**src/rtl/fcs_mpc_pkg.sv**
```systemverilog
// rtl/fcs_mpc_pkg.sv - shared state encoding, cost width and saturation helper for the FCS-MPC controller
package fcs_mpc_pkg;

    typedef enum logic [1:0] {
        ST_IDLE   = 2'd0,
        ST_SAMPLE = 2'd1,
        ST_EVAL   = 2'd2,
        ST_APPLY  = 2'd3
    } state_e;

    // Cost carries two guard bits above the sample width so |error| plus penalty rarely clips
    localparam int COST_GUARD = 2;

    function automatic int cost_width(input int w);
        return w + COST_GUARD;
    endfunction

    // Clamp a signed value into the unsigned range [0, 2^w-1]
    function automatic logic [31:0] sat_u(input logic signed [31:0] v, input int w);
        logic signed [32:0] hi;
        hi = (33'sd1 <<< w) - 33'sd1;
        if (v < 0) begin
            return 32'd0;
        end
        if ($signed({v[31], v}) > hi) begin
            return hi[31:0];
        end
        return v;
    endfunction

endpackage

```
**src/rtl/fcs_mpc_predict.sv**
```systemverilog
// rtl/fcs_mpc_predict.sv - one-candidate current prediction and switching cost
module fcs_mpc_predict
    import fcs_mpc_pkg::*;
#(
    parameter int W      = 8,
    parameter int KA     = 4,
    parameter int SHIFT  = 4,
    parameter int LAMBDA = 2
) (
    input  logic [W-1:0]                il_k_i,
    input  logic [W-1:0]                vg_i,
    input  logic [W-1:0]                vc_i,
    input  logic [W-1:0]                iref_i,
    input  logic                        c_i,
    input  logic                        u_k_i,
    output logic [cost_width(W)-1:0]    cost_o
);

    localparam int CW = cost_width(W);
    localparam int PW = W + 8;
    localparam logic signed [PW-1:0] KA_S = PW'(KA);

    logic [W-1:0]          vg_sel;
    logic signed [W:0]     d;
    logic signed [PW-1:0]  d_ext;
    logic signed [PW-1:0]  prod;
    logic signed [PW-1:0]  p;
    logic [W-1:0]          p_sat;
    logic [W-1:0]          err;
    logic [31:0]           pen;

    // Inductor slope for the candidate, scaled prediction, clamp, then tracking error plus switching penalty
    always_comb begin
        vg_sel = c_i ? vg_i : {W{1'b0}};
        d      = $signed({1'b0, vg_sel}) - $signed({1'b0, vc_i});
        d_ext  = {{(PW-W-1){d[W]}}, d};
        prod   = d_ext * KA_S;
        p      = $signed({8'b0, il_k_i}) + (prod >>> SHIFT);
        p_sat  = W'(sat_u(32'(p), W));
        err    = (iref_i >= p_sat) ? (iref_i - p_sat) : (p_sat - iref_i);
        pen    = (c_i != u_k_i) ? 32'(LAMBDA) : 32'd0;
        cost_o = CW'(sat_u($signed(32'(err) + pen), CW));
    end

endmodule

```
**src/rtl/fcs_mpc_multi.sv**
```systemverilog
// rtl/fcs_mpc_multi.sv - interleaved multi-channel finite-control-set MPC with a time-shared predictor
module fcs_mpc_multi
    import fcs_mpc_pkg::*;
#(
    parameter int W      = 8,
    parameter int N_CH   = 2,
    parameter int KA     = 4,
    parameter int SHIFT  = 4,
    parameter int LAMBDA = 2,
    parameter int PERIOD = 100
) (
    input  logic                wb_clk_i,
    input  logic                wb_rst_i,
    input  logic                en,
    input  logic [W-1:0]        iref,
    input  logic [N_CH*W-1:0]   il,
    input  logic [W-1:0]        vg,
    input  logic [W-1:0]        vc,
    output logic [N_CH-1:0]     u,
    output logic [N_CH-1:0]     oeb,
    output logic                busy,
    output logic                done,
    output logic                overrun
);

    localparam int CW    = cost_width(W);
    localparam int NE    = 2 * N_CH;
    localparam int CNT_W = (PERIOD > 1) ? $clog2(PERIOD) : 1;
    localparam int IDX_W = (NE > 1) ? $clog2(NE) : 1;

    if (PERIOD < 2 * N_CH + 3) begin : g_period_check
        $error("fcs_mpc_multi: PERIOD must be at least 2*N_CH+3");
    end

    state_e              state_q, state_d;
    logic [CNT_W-1:0]    cnt_q;
    logic [IDX_W-1:0]    idx_q, idx_d;
    logic [N_CH*W-1:0]   il_q;
    logic [W-1:0]        vg_q, vc_q, iref_q;
    logic [N_CH-1:0]     u_q, best_q, best_d;
    logic [CW-1:0]       cost0_q, cost_cur;
    logic                overrun_q;
    logic                tick;
    logic                cand;
    logic                dec;
    logic                last_eval;
    int                  ch;

    assign tick      = en && (cnt_q == CNT_W'(PERIOD - 1));
    assign cand      = idx_q[0];
    assign last_eval = (state_q == ST_EVAL) && (idx_q == IDX_W'(NE - 1));

    assign u       = u_q;
    assign busy    = (state_q != ST_IDLE);
    assign done    = (state_q == ST_APPLY);
    assign overrun = overrun_q;
    assign oeb     = (en && !wb_rst_i) ? {N_CH{1'b0}} : {N_CH{1'b1}};

    // Free-running control-period counter, parked at zero while disabled
    always_ff @(posedge wb_clk_i or posedge wb_rst_i) begin
        if (wb_rst_i) begin
            cnt_q <= '0;
        end else if (!en || cnt_q == CNT_W'(PERIOD - 1)) begin
            cnt_q <= '0;
        end else begin
            cnt_q <= cnt_q + 1'b1;
        end
    end

    // Sequencing: disable aborts from any state and takes priority over a tick
    always_comb begin
        state_d = state_q;
        idx_d   = idx_q;
        if (!en) begin
            state_d = ST_IDLE;
            idx_d   = '0;
        end else begin
            case (state_q)
                ST_IDLE:   if (tick) state_d = ST_SAMPLE;
                ST_SAMPLE: begin
                    state_d = ST_EVAL;
                    idx_d   = '0;
                end
                ST_EVAL: begin
                    if (idx_q == IDX_W'(NE - 1)) begin
                        state_d = ST_APPLY;
                        idx_d   = '0;
                    end else begin
                        idx_d = idx_q + 1'b1;
                    end
                end
                ST_APPLY:  state_d = ST_IDLE;
                default:   state_d = ST_IDLE;
            endcase
        end
    end

    // State and evaluation-index registers
    always_ff @(posedge wb_clk_i or posedge wb_rst_i) begin
        if (wb_rst_i) begin
            state_q <= ST_IDLE;
            idx_q   <= '0;
        end else begin
            state_q <= state_d;
            idx_q   <= idx_d;
        end
    end

    fcs_mpc_predict #(
        .W      (W),
        .KA     (KA),
        .SHIFT  (SHIFT),
        .LAMBDA (LAMBDA)
    ) u_predict (
        .il_k_i (il_q[ch*W +: W]),
        .vg_i   (vg_q),
        .vc_i   (vc_q),
        .iref_i (iref_q),
        .c_i    (cand),
        .u_k_i  (u_q[ch]),
        .cost_o (cost_cur)
    );

    // Pick the cheaper candidate for the channel under evaluation; ties keep the present switch state
    always_comb begin
        ch     = int'(idx_q >> 1);
        best_d = best_q;
        dec    = u_q[ch];
        if (cost_cur < cost0_q) begin
            dec = 1'b1;
        end else if (cost0_q < cost_cur) begin
            dec = 1'b0;
        end
        if (state_q == ST_EVAL && cand) begin
            best_d[ch] = dec;
        end
    end

    // Snapshot of the measurements and the per-channel running decision
    always_ff @(posedge wb_clk_i or posedge wb_rst_i) begin
        if (wb_rst_i) begin
            il_q    <= '0;
            vg_q    <= '0;
            vc_q    <= '0;
            iref_q  <= '0;
            cost0_q <= '0;
            best_q  <= '0;
        end else if (en) begin
            if (state_q == ST_SAMPLE) begin
                il_q   <= il;
                vg_q   <= vg;
                vc_q   <= vc;
                iref_q <= iref;
            end
            if (state_q == ST_EVAL && !cand) begin
                cost0_q <= cost_cur;
            end
            best_q <= best_d;
        end
    end

    // Gate commands update together on entry to APPLY; overrun is sticky until disable
    always_ff @(posedge wb_clk_i or posedge wb_rst_i) begin
        if (wb_rst_i) begin
            u_q       <= '0;
            overrun_q <= 1'b0;
        end else if (!en) begin
            u_q       <= '0;
            overrun_q <= 1'b0;
        end else begin
            if (last_eval) begin
                u_q <= best_d;
            end
            if (tick && state_q != ST_IDLE) begin
                overrun_q <= 1'b1;
            end
        end
    end

endmodule
```
**config.mk**
```make
export PLATFORM = ihp-sg13g2
export DESIGN_NAME = fcs_mpc_multi
export DESIGN_NICKNAME = d
export VERILOG_FILES = /design/src/rtl/fcs_mpc_pkg.sv /design/src/rtl/fcs_mpc_predict.sv /design/src/rtl/fcs_mpc_multi.sv
export SDC_FILE = /design/constraint.sdc
export NUM_CORES = 1
export LEC_CHECK = 0
export ABC_AREA = 1
export BUFFER_PORTS_ARGS = -buffer_cell sg13g2_buf_2
export CORE_ASPECT_RATIO = 0.9
export CORE_MARGIN = 17
export CORE_UTILIZATION = 55
export CTS_CLUSTER_DIAMETER = 80
export CTS_CLUSTER_SIZE = 4
export DETAILED_ROUTE_END_ITERATION = 10
export PLACE_DENSITY = 0.77
export SLEW_MARGIN = 5
export SYNTH_ARGS = -nofsm -noshare
export SYNTH_HDL_FRONTEND = slang
export SYNTH_SLANG_ARGS = --single-unit
```
**constraint.sdc**
```tcl
create_clock -name wb_clk_i -period 6.4 [get_ports wb_clk_i]
set_input_delay 0.32 -clock wb_clk_i [delete_from_list [all_inputs] [get_ports wb_clk_i]]
set_output_delay 0.32 -clock wb_clk_i [all_outputs]
set_load 0.05 [all_outputs]
```
# ---- Yosys cells after proc, flatten, opt, wreduce, memory -nomap -nowiden
# Index checks and enable logic that the tools add are counted.
dict set report classes {
  add_sub_neg 7
  eq_ne 11
  shifts 1
  reduce_logical 16
  mux 38
  order_cmp 9
}
# cell n
set ops {}
lappend ops {{$mux 8} 6}
lappend ops {{$mux 10} 4}
lappend ops {{$gt 32x11->1 const B} 1}
lappend ops {{$lt 32x1->1 const B} 1}
lappend ops {{$lt 10x10->1} 2}
lappend ops {{$mux 2} 10}
lappend ops {{$shiftx 16x5->8} 1}
lappend ops {{$sub 8x8->8} 2}
lappend ops {{$mux 1} 13}
lappend ops {{$add 9x7->10} 1}
lappend ops {{$gt 10x9->1 const B} 1}
lappend ops {{$lt 10x1->1 const B} 1}
lappend ops {{$add 8x2->9} 1}
lappend ops {{$sub 8x8->9} 1}
lappend ops {{$ge 8x8->1} 1}
lappend ops {{$pmux 2 s4} 1}
lappend ops {{$add 7x1->7 const B} 1}
lappend ops {{$eq 7x7->1 const B} 1}
lappend ops {{$logic_and 1x1->1} 7}
lappend ops {{$mux 7} 1}
lappend ops {{$eq 2x2->1 const B} 3}
lappend ops {{$reduce_and 2->1} 3}
lappend ops {{$ne 2x1->1 const B} 2}
lappend ops {{$pmux 2 s2} 1}
lappend ops {{other kinds (14)} 16}
dict set report totals {
  reg_bits 66
  word_cells 93
  out_inout_bits 7
  inputBits 43
}

# ---- Logic depth before layout (Yosys ltp)
dict set report logic_depth {
  word_depth 23
  mapped_depth 55
  mapped_depth_nobuf 53
}

# ---- Hierarchy
# Synthesis repeated with hierarchy kept, for this count alone.
dict set report unflattened {
  hier_cells 517
  area_unflattened_um2 7649.5
}
# module cells_per_inst area_each_um2 instances seq_area_each_um2
set by_module_without_submodules {}
lappend by_module_without_submodules {fcs_mpc_multi 268 5396.0 1 3184.3}
lappend by_module_without_submodules {fcs_mpc_predict 249 2253.5 1 0.0}

# ---- Worst setup path after synthesis
# No wires, ideal clock.
dict set report synth_path {
  path_type {register to register}
  startpoint {reg idx_q[0]}
  endpoint {reg u_q[0], in the netlist u[0]}
  path_slack_ns 3.026
  n_path_buf 4
  t_required_ns 6.282
  arrival_ns 3.257
  setup_time_ns 0.118
  period_less_slack_ns 3.374
  path_stages_with_launch 41
  cell_sequence {dfrbpq_1 > buf_16 > nand3_1 > nor2b_2 > xnor2_1 > nor2_1 > a21oi_1 > inv_2 > a21oi_2 > o21ai_1 > nand2_2 > nand2_2 > nand2_1 > nand2_2 > nand3_1 > buf_4 > nand2_2 > nand3_1 > [... 5 more ...] > nand3_1 > nand2_2 > nand2_2 > buf_8 > o21ai_1 > xor2_1 > inv_1 > nand3_1 > buf_4 > nor3_2 > xnor2_1 > or2_1 > nand2_2 > nand2_2 > nand2_2 > nand2_2 > nand3_1 > nand2_1}
}
dict set report synth_via {
  elab_chain_cells 23
  word_cells_on_any_way 38
  cone_classes {add/sub: 5; order compare: 7; eq/ne: 3; mux: 21; reduce/logical: 2}
}
# element line_no
set synth_rtl {}
lappend synth_rtl {{start: declaration} fcs_mpc_multi.sv:37} ;# logic [IDX_W-1:0] idx_q, idx_d;
lappend synth_rtl {{start signal: assignment} fcs_mpc_multi.sv:105} ;# idx_q <= idx_d;
lappend synth_rtl {{$mux 8} fcs_mpc_predict.sv:34} ;# vg_sel = c_i ? vg_i : {W{1'b0}};
lappend synth_rtl {{$sub 8x8->9} fcs_mpc_predict.sv:35} ;# d = $signed({1'b0, vg_sel}) - $signed({1'b0, vc_i});
lappend synth_rtl {{$add 9x7->10} fcs_mpc_predict.sv:38} ;# p = $signed({8'b0, il_k_i}) + (prod >>> SHIFT);
lappend synth_rtl {{$gt 10x9->1} fcs_mpc_pkg.sv:25} ;# if ($signed({v[31], v}) > hi) begin
lappend synth_rtl {{$mux 1 (2 in series)} fcs_mpc_pkg.sv:25}
lappend synth_rtl {{$mux 8} fcs_mpc_pkg.sv:28} ;# return v;
lappend synth_rtl {{$mux 8} fcs_mpc_pkg.sv:25}
lappend synth_rtl {{$sub 8x8->8 or $ge 8x8->1 (tied branches)} fcs_mpc_predict.sv:40} ;# err = (iref_i >= p_sat) ? (iref_i - p_sat) : (p_sat - iref_i);
lappend synth_rtl {{[... 6 more ...]} n/a}
lappend synth_rtl {{$mux 10} fcs_mpc_pkg.sv:25}
lappend synth_rtl {{$lt 10x10->1} fcs_mpc_multi.sv:131} ;# end else if (cost0_q < cost_cur) begin
lappend synth_rtl {{$mux 1} fcs_mpc_multi.sv:131}
lappend synth_rtl {{$mux 1} fcs_mpc_multi.sv:129} ;# if (cost_cur < cost0_q) begin
lappend synth_rtl {{$bwmux 2} fcs_mpc_multi.sv:135} ;# best_d[ch] = dec;
lappend synth_rtl {{$mux 2} fcs_mpc_multi.sv:134} ;# if (state_q == ST_EVAL && cand) begin
lappend synth_rtl {{$mux 2} fcs_mpc_multi.sv:171} ;# if (last_eval) begin
lappend synth_rtl {{$mux 2} fcs_mpc_multi.sv:167} ;# end else if (!en) begin
lappend synth_rtl {{end signal: assignment} fcs_mpc_multi.sv:172} ;# u_q <= best_d;
lappend synth_rtl {{end: declaration} fcs_mpc_multi.sv:40} ;# logic [N_CH-1:0] u_q, best_q, best_d;
# Several ways; a longest one is shown, not always the timed one. The select of a mux whose other input is x is not followed.
# A chain may end at the register's enable or synchronous reset.

# ---- Final worst setup path
# Same ends and word-level chain as after synthesis.

==> flow_metrics.tcl <==
set metrics [dict create \
    status "finished, violations left" \
    violations "max-fanout violations" \
    ant_nets 0 \
    ff2ff_path_depth 43 \
    hp-class "primary input to flop" \
    syn_inst 542 \
    avgRoutedWirePerCell_um 20.8 \
    grt_max_degree 17 \
    grt_usage_pct 7.84 \
    antenna_found_initial 0 \
    rows 28 \
    cp_top_family "simple AND/OR/NAND/NOR gates" \
    gp_congestion 0.512 \
    cts_sinks 64 \
    postRouteWirelength_um 12800 \
    finalNetCount 659 \
    syn_nets 585 \
    required_ns 6.60 \
    start_util_pct 57.8 \
    root_buffer "buf_4" \
    drc 0 \
    overflow 0 \
    worstSetupEndpoint "u[0]" \
    fmaxAchievable_mhz 235 \
    mostFrequentLayoutCells "nand2_1 (99), dfrbpq_1 (64), inv_1 (61)" \
    critPathMaxFanout 8 \
    skew_ns 0.00622 \
    final_common_cell "nand2_1" \
    fillCellCount 684 \
    syn_area_sq_mm 0.00751 \
    synth-seq-area-share_pct 41.7 \
    path_clk_slew_ns 0.03 \
    clk_path_buf_depth 2 \
    vias 3606 \
    worst_slew_pin_slew_ns 0.284 \
    ys_ff_latch 64 \
    cp_slowest_cell "dfrbpq_1" \
    max_cap_viol_count 0 \
    area_growth_pct 10.7 \
    io_pins 50 \
    start_kind "flop" \
    fanout_violations 1 \
    num_tap_cells 0 \
    grt_pass1_wl_um 21000 \
    crit_type "flop to flop" \
    synth.distinct_cells 33 \
    setup_viol 0 \
    post-cts-setup-buffers 0 \
    cp_data_arrival_time_ns 4.46 \
    reg2reg_to "u[0]" \
    grt_pass1_vias 3655 \
    relSlewSlack_pct 88.7 \
    startpoint "idx_q[0]" \
    rsz0062_at_grt "false" \
    drive_above_1_share_pct 18.6 \
    crit_buf_inv 3 \
    ys_warn_count 1 \
    timing.final.crit_share_pct 66.4 \
    final.setup.tns_ns 0 \
    hpwl_um 10300 \
    routed_via_density 5.87 \
    end_kind "flop" \
    first_iter_violations 285 \
    ff2ff_setup_slack_ns 2.15 \
    port_buffers 49 \
    core_sq_mm 0.0130 \
    period_minus_slack_ns 4.25 \
    cts_resized 0 \
    drtPass1Iterations 7 \
    cts-buffers-inserted 17 \
    r2r_start "idx_q[0]" \
    synth.avg_cell_area_sq_um 13.9 \
    dieWidth_um 157 \
    crit_top_cell "nand2_2" \
    ys.flop_type "dfrbpq_1" \
    slowest_delay_ns 0.24 \
    h-tree-depth 4 \
    slew_violations 0 \
    antenna_cells 0 \
    hold_viol_final 0 \
    die_h_um 145 \
    die_area_sq_mm 0.0228 \
    crit_cells 43 \
    cts_tree "built" \
    worstSkewPairLatency_ns 0.33 \
    hold_buffers 0 \
]
[cell usage after synthesis, types with 2 or more instances]
cell type / instances / area [sq um]
a22oi_1: 2 / 21.7
nor3_1: 10 / 90.7
nand4_1: 4 / 43.5
nand2_2: 40 / 435
nand2_1: 99 / 719
xor2_1: 2 / 29.0
dfrbpq_1: 64 / 3140
a21o_1: 5 / 63.5
and2_1: 4 / 36.3
inv_1: 61 / 332
mux2_1: 31 / 562
nor2_2: 4 / 43.5
a221oi_1: 2 / 29.0
a21oi_1: 37 / 336
o21ai_1: 19 / 172
nor2b_1: 5 / 45.4
nand3b_1: 2 / 25.4
xnor2_1: 10 / 145
buf_4: 3 / 43.5
nor2_1: 53 / 385
buf_1: 12 / 87.1
nand3_1: 43 / 390
nand2b_1: 17 / 154
or2_1: 4 / 36.3
[worst register-to-register path: cells and delay by family (launching register included)]
family,cells,stage delay [ns]
and+or+nand+nor,37,3.06
DFF,1,0.24
xor gates and xnor gates,2,0.31
AOI/OAI and AO/OA,1,0.14
buffers and inverters,3,0.40
[per-layer routing]
| layer | vias to the layer above | track usage, % | routed length [um] |
|---|---|---|---|
| Metal1 | 1941 | - | - |
| Metal2 | 1584 | 20.0 | 7090 |
| Metal3 | 81 | 12.1 | 5350 |
| Metal4 | 0 | 0 | 366 |
| Metal5 | - | 0 | 0 |
[worst min-delay path by stage]
| stage | from | to | slack [ns] | cells past startpoint |
|---|---|---|---|---|
| 6_report | vc[4] | vc_q[4] | 0.17 | 3 |
| 5_1_grt | vc[1] | vc_q[1] | 0.14 | 3 |
| 4_1_cts | vc[4] | vc_q[4] | 0.15 | 3 |
| 3_5_place_dp | cnt_q[0] | cnt_q[0] | 0.26 | 1 |
| 3_3_place_gp | cnt_q[0] | cnt_q[0] | 0.26 | 1 |
| 2_1_floorplan | cnt_q[0] | cnt_q[0] | 0.25 | 1 |
[kinds of logic (layout without fill, tap and decap cells)]
logic type / count (synthesis) / after routing / share of synthesized area [%]
xor gates and xnor gates: 12 / 12 / 2.32
and+or+nand+nor: 289 / 289 / 32.7
buffers and inverters: 80 / 152 / 7.29
AOI/OAI and AO/OA: 66 / 66 / 8.48
DFF: 64 / 64 / 41.7
muxes: 31 / 31 / 7.49
[sequential cells by signal (all words and copies together) (netlist names)]
name / count
il_q: 16
cost0_q: 9
iref_q: 8
vc_q: 8
vg_q: 8
cnt_q: 7
idx_q: 2
state_q: 2
u: 2
best_q: 1
overrun: 1
[layout make-up]
cell class	instances	area [sq um]	share of cell area, %
Multi-Input combinational cell	398	3830	46.1
Sequential cell	64	3140	37.7
Timing Repair Buffer	73	619	7.44
Clock buffer	17	392	4.71
Inverter	62	339	4.08
[stage by stage]
stage          hold slack, ns  instance area, sq um  utilization [%]  worst slack (ns)  cells
2_1_floorplan           0.246                  7510                -              3.03    542
3_3_place_gp            0.262                  7920             60.9              2.41    597
3_5_place_dp            0.264                  7920             60.9              2.18    597
4_1_cts                 0.150                  8320             63.9              2.17    614
5_1_grt                 0.143                  8320             63.9              1.69    614
6_report                0.169                  8320             63.9              2.15    614
Power is not shown: default switching activity piles up to over one toggle a cycle in this logic, so the estimate is an artifact.
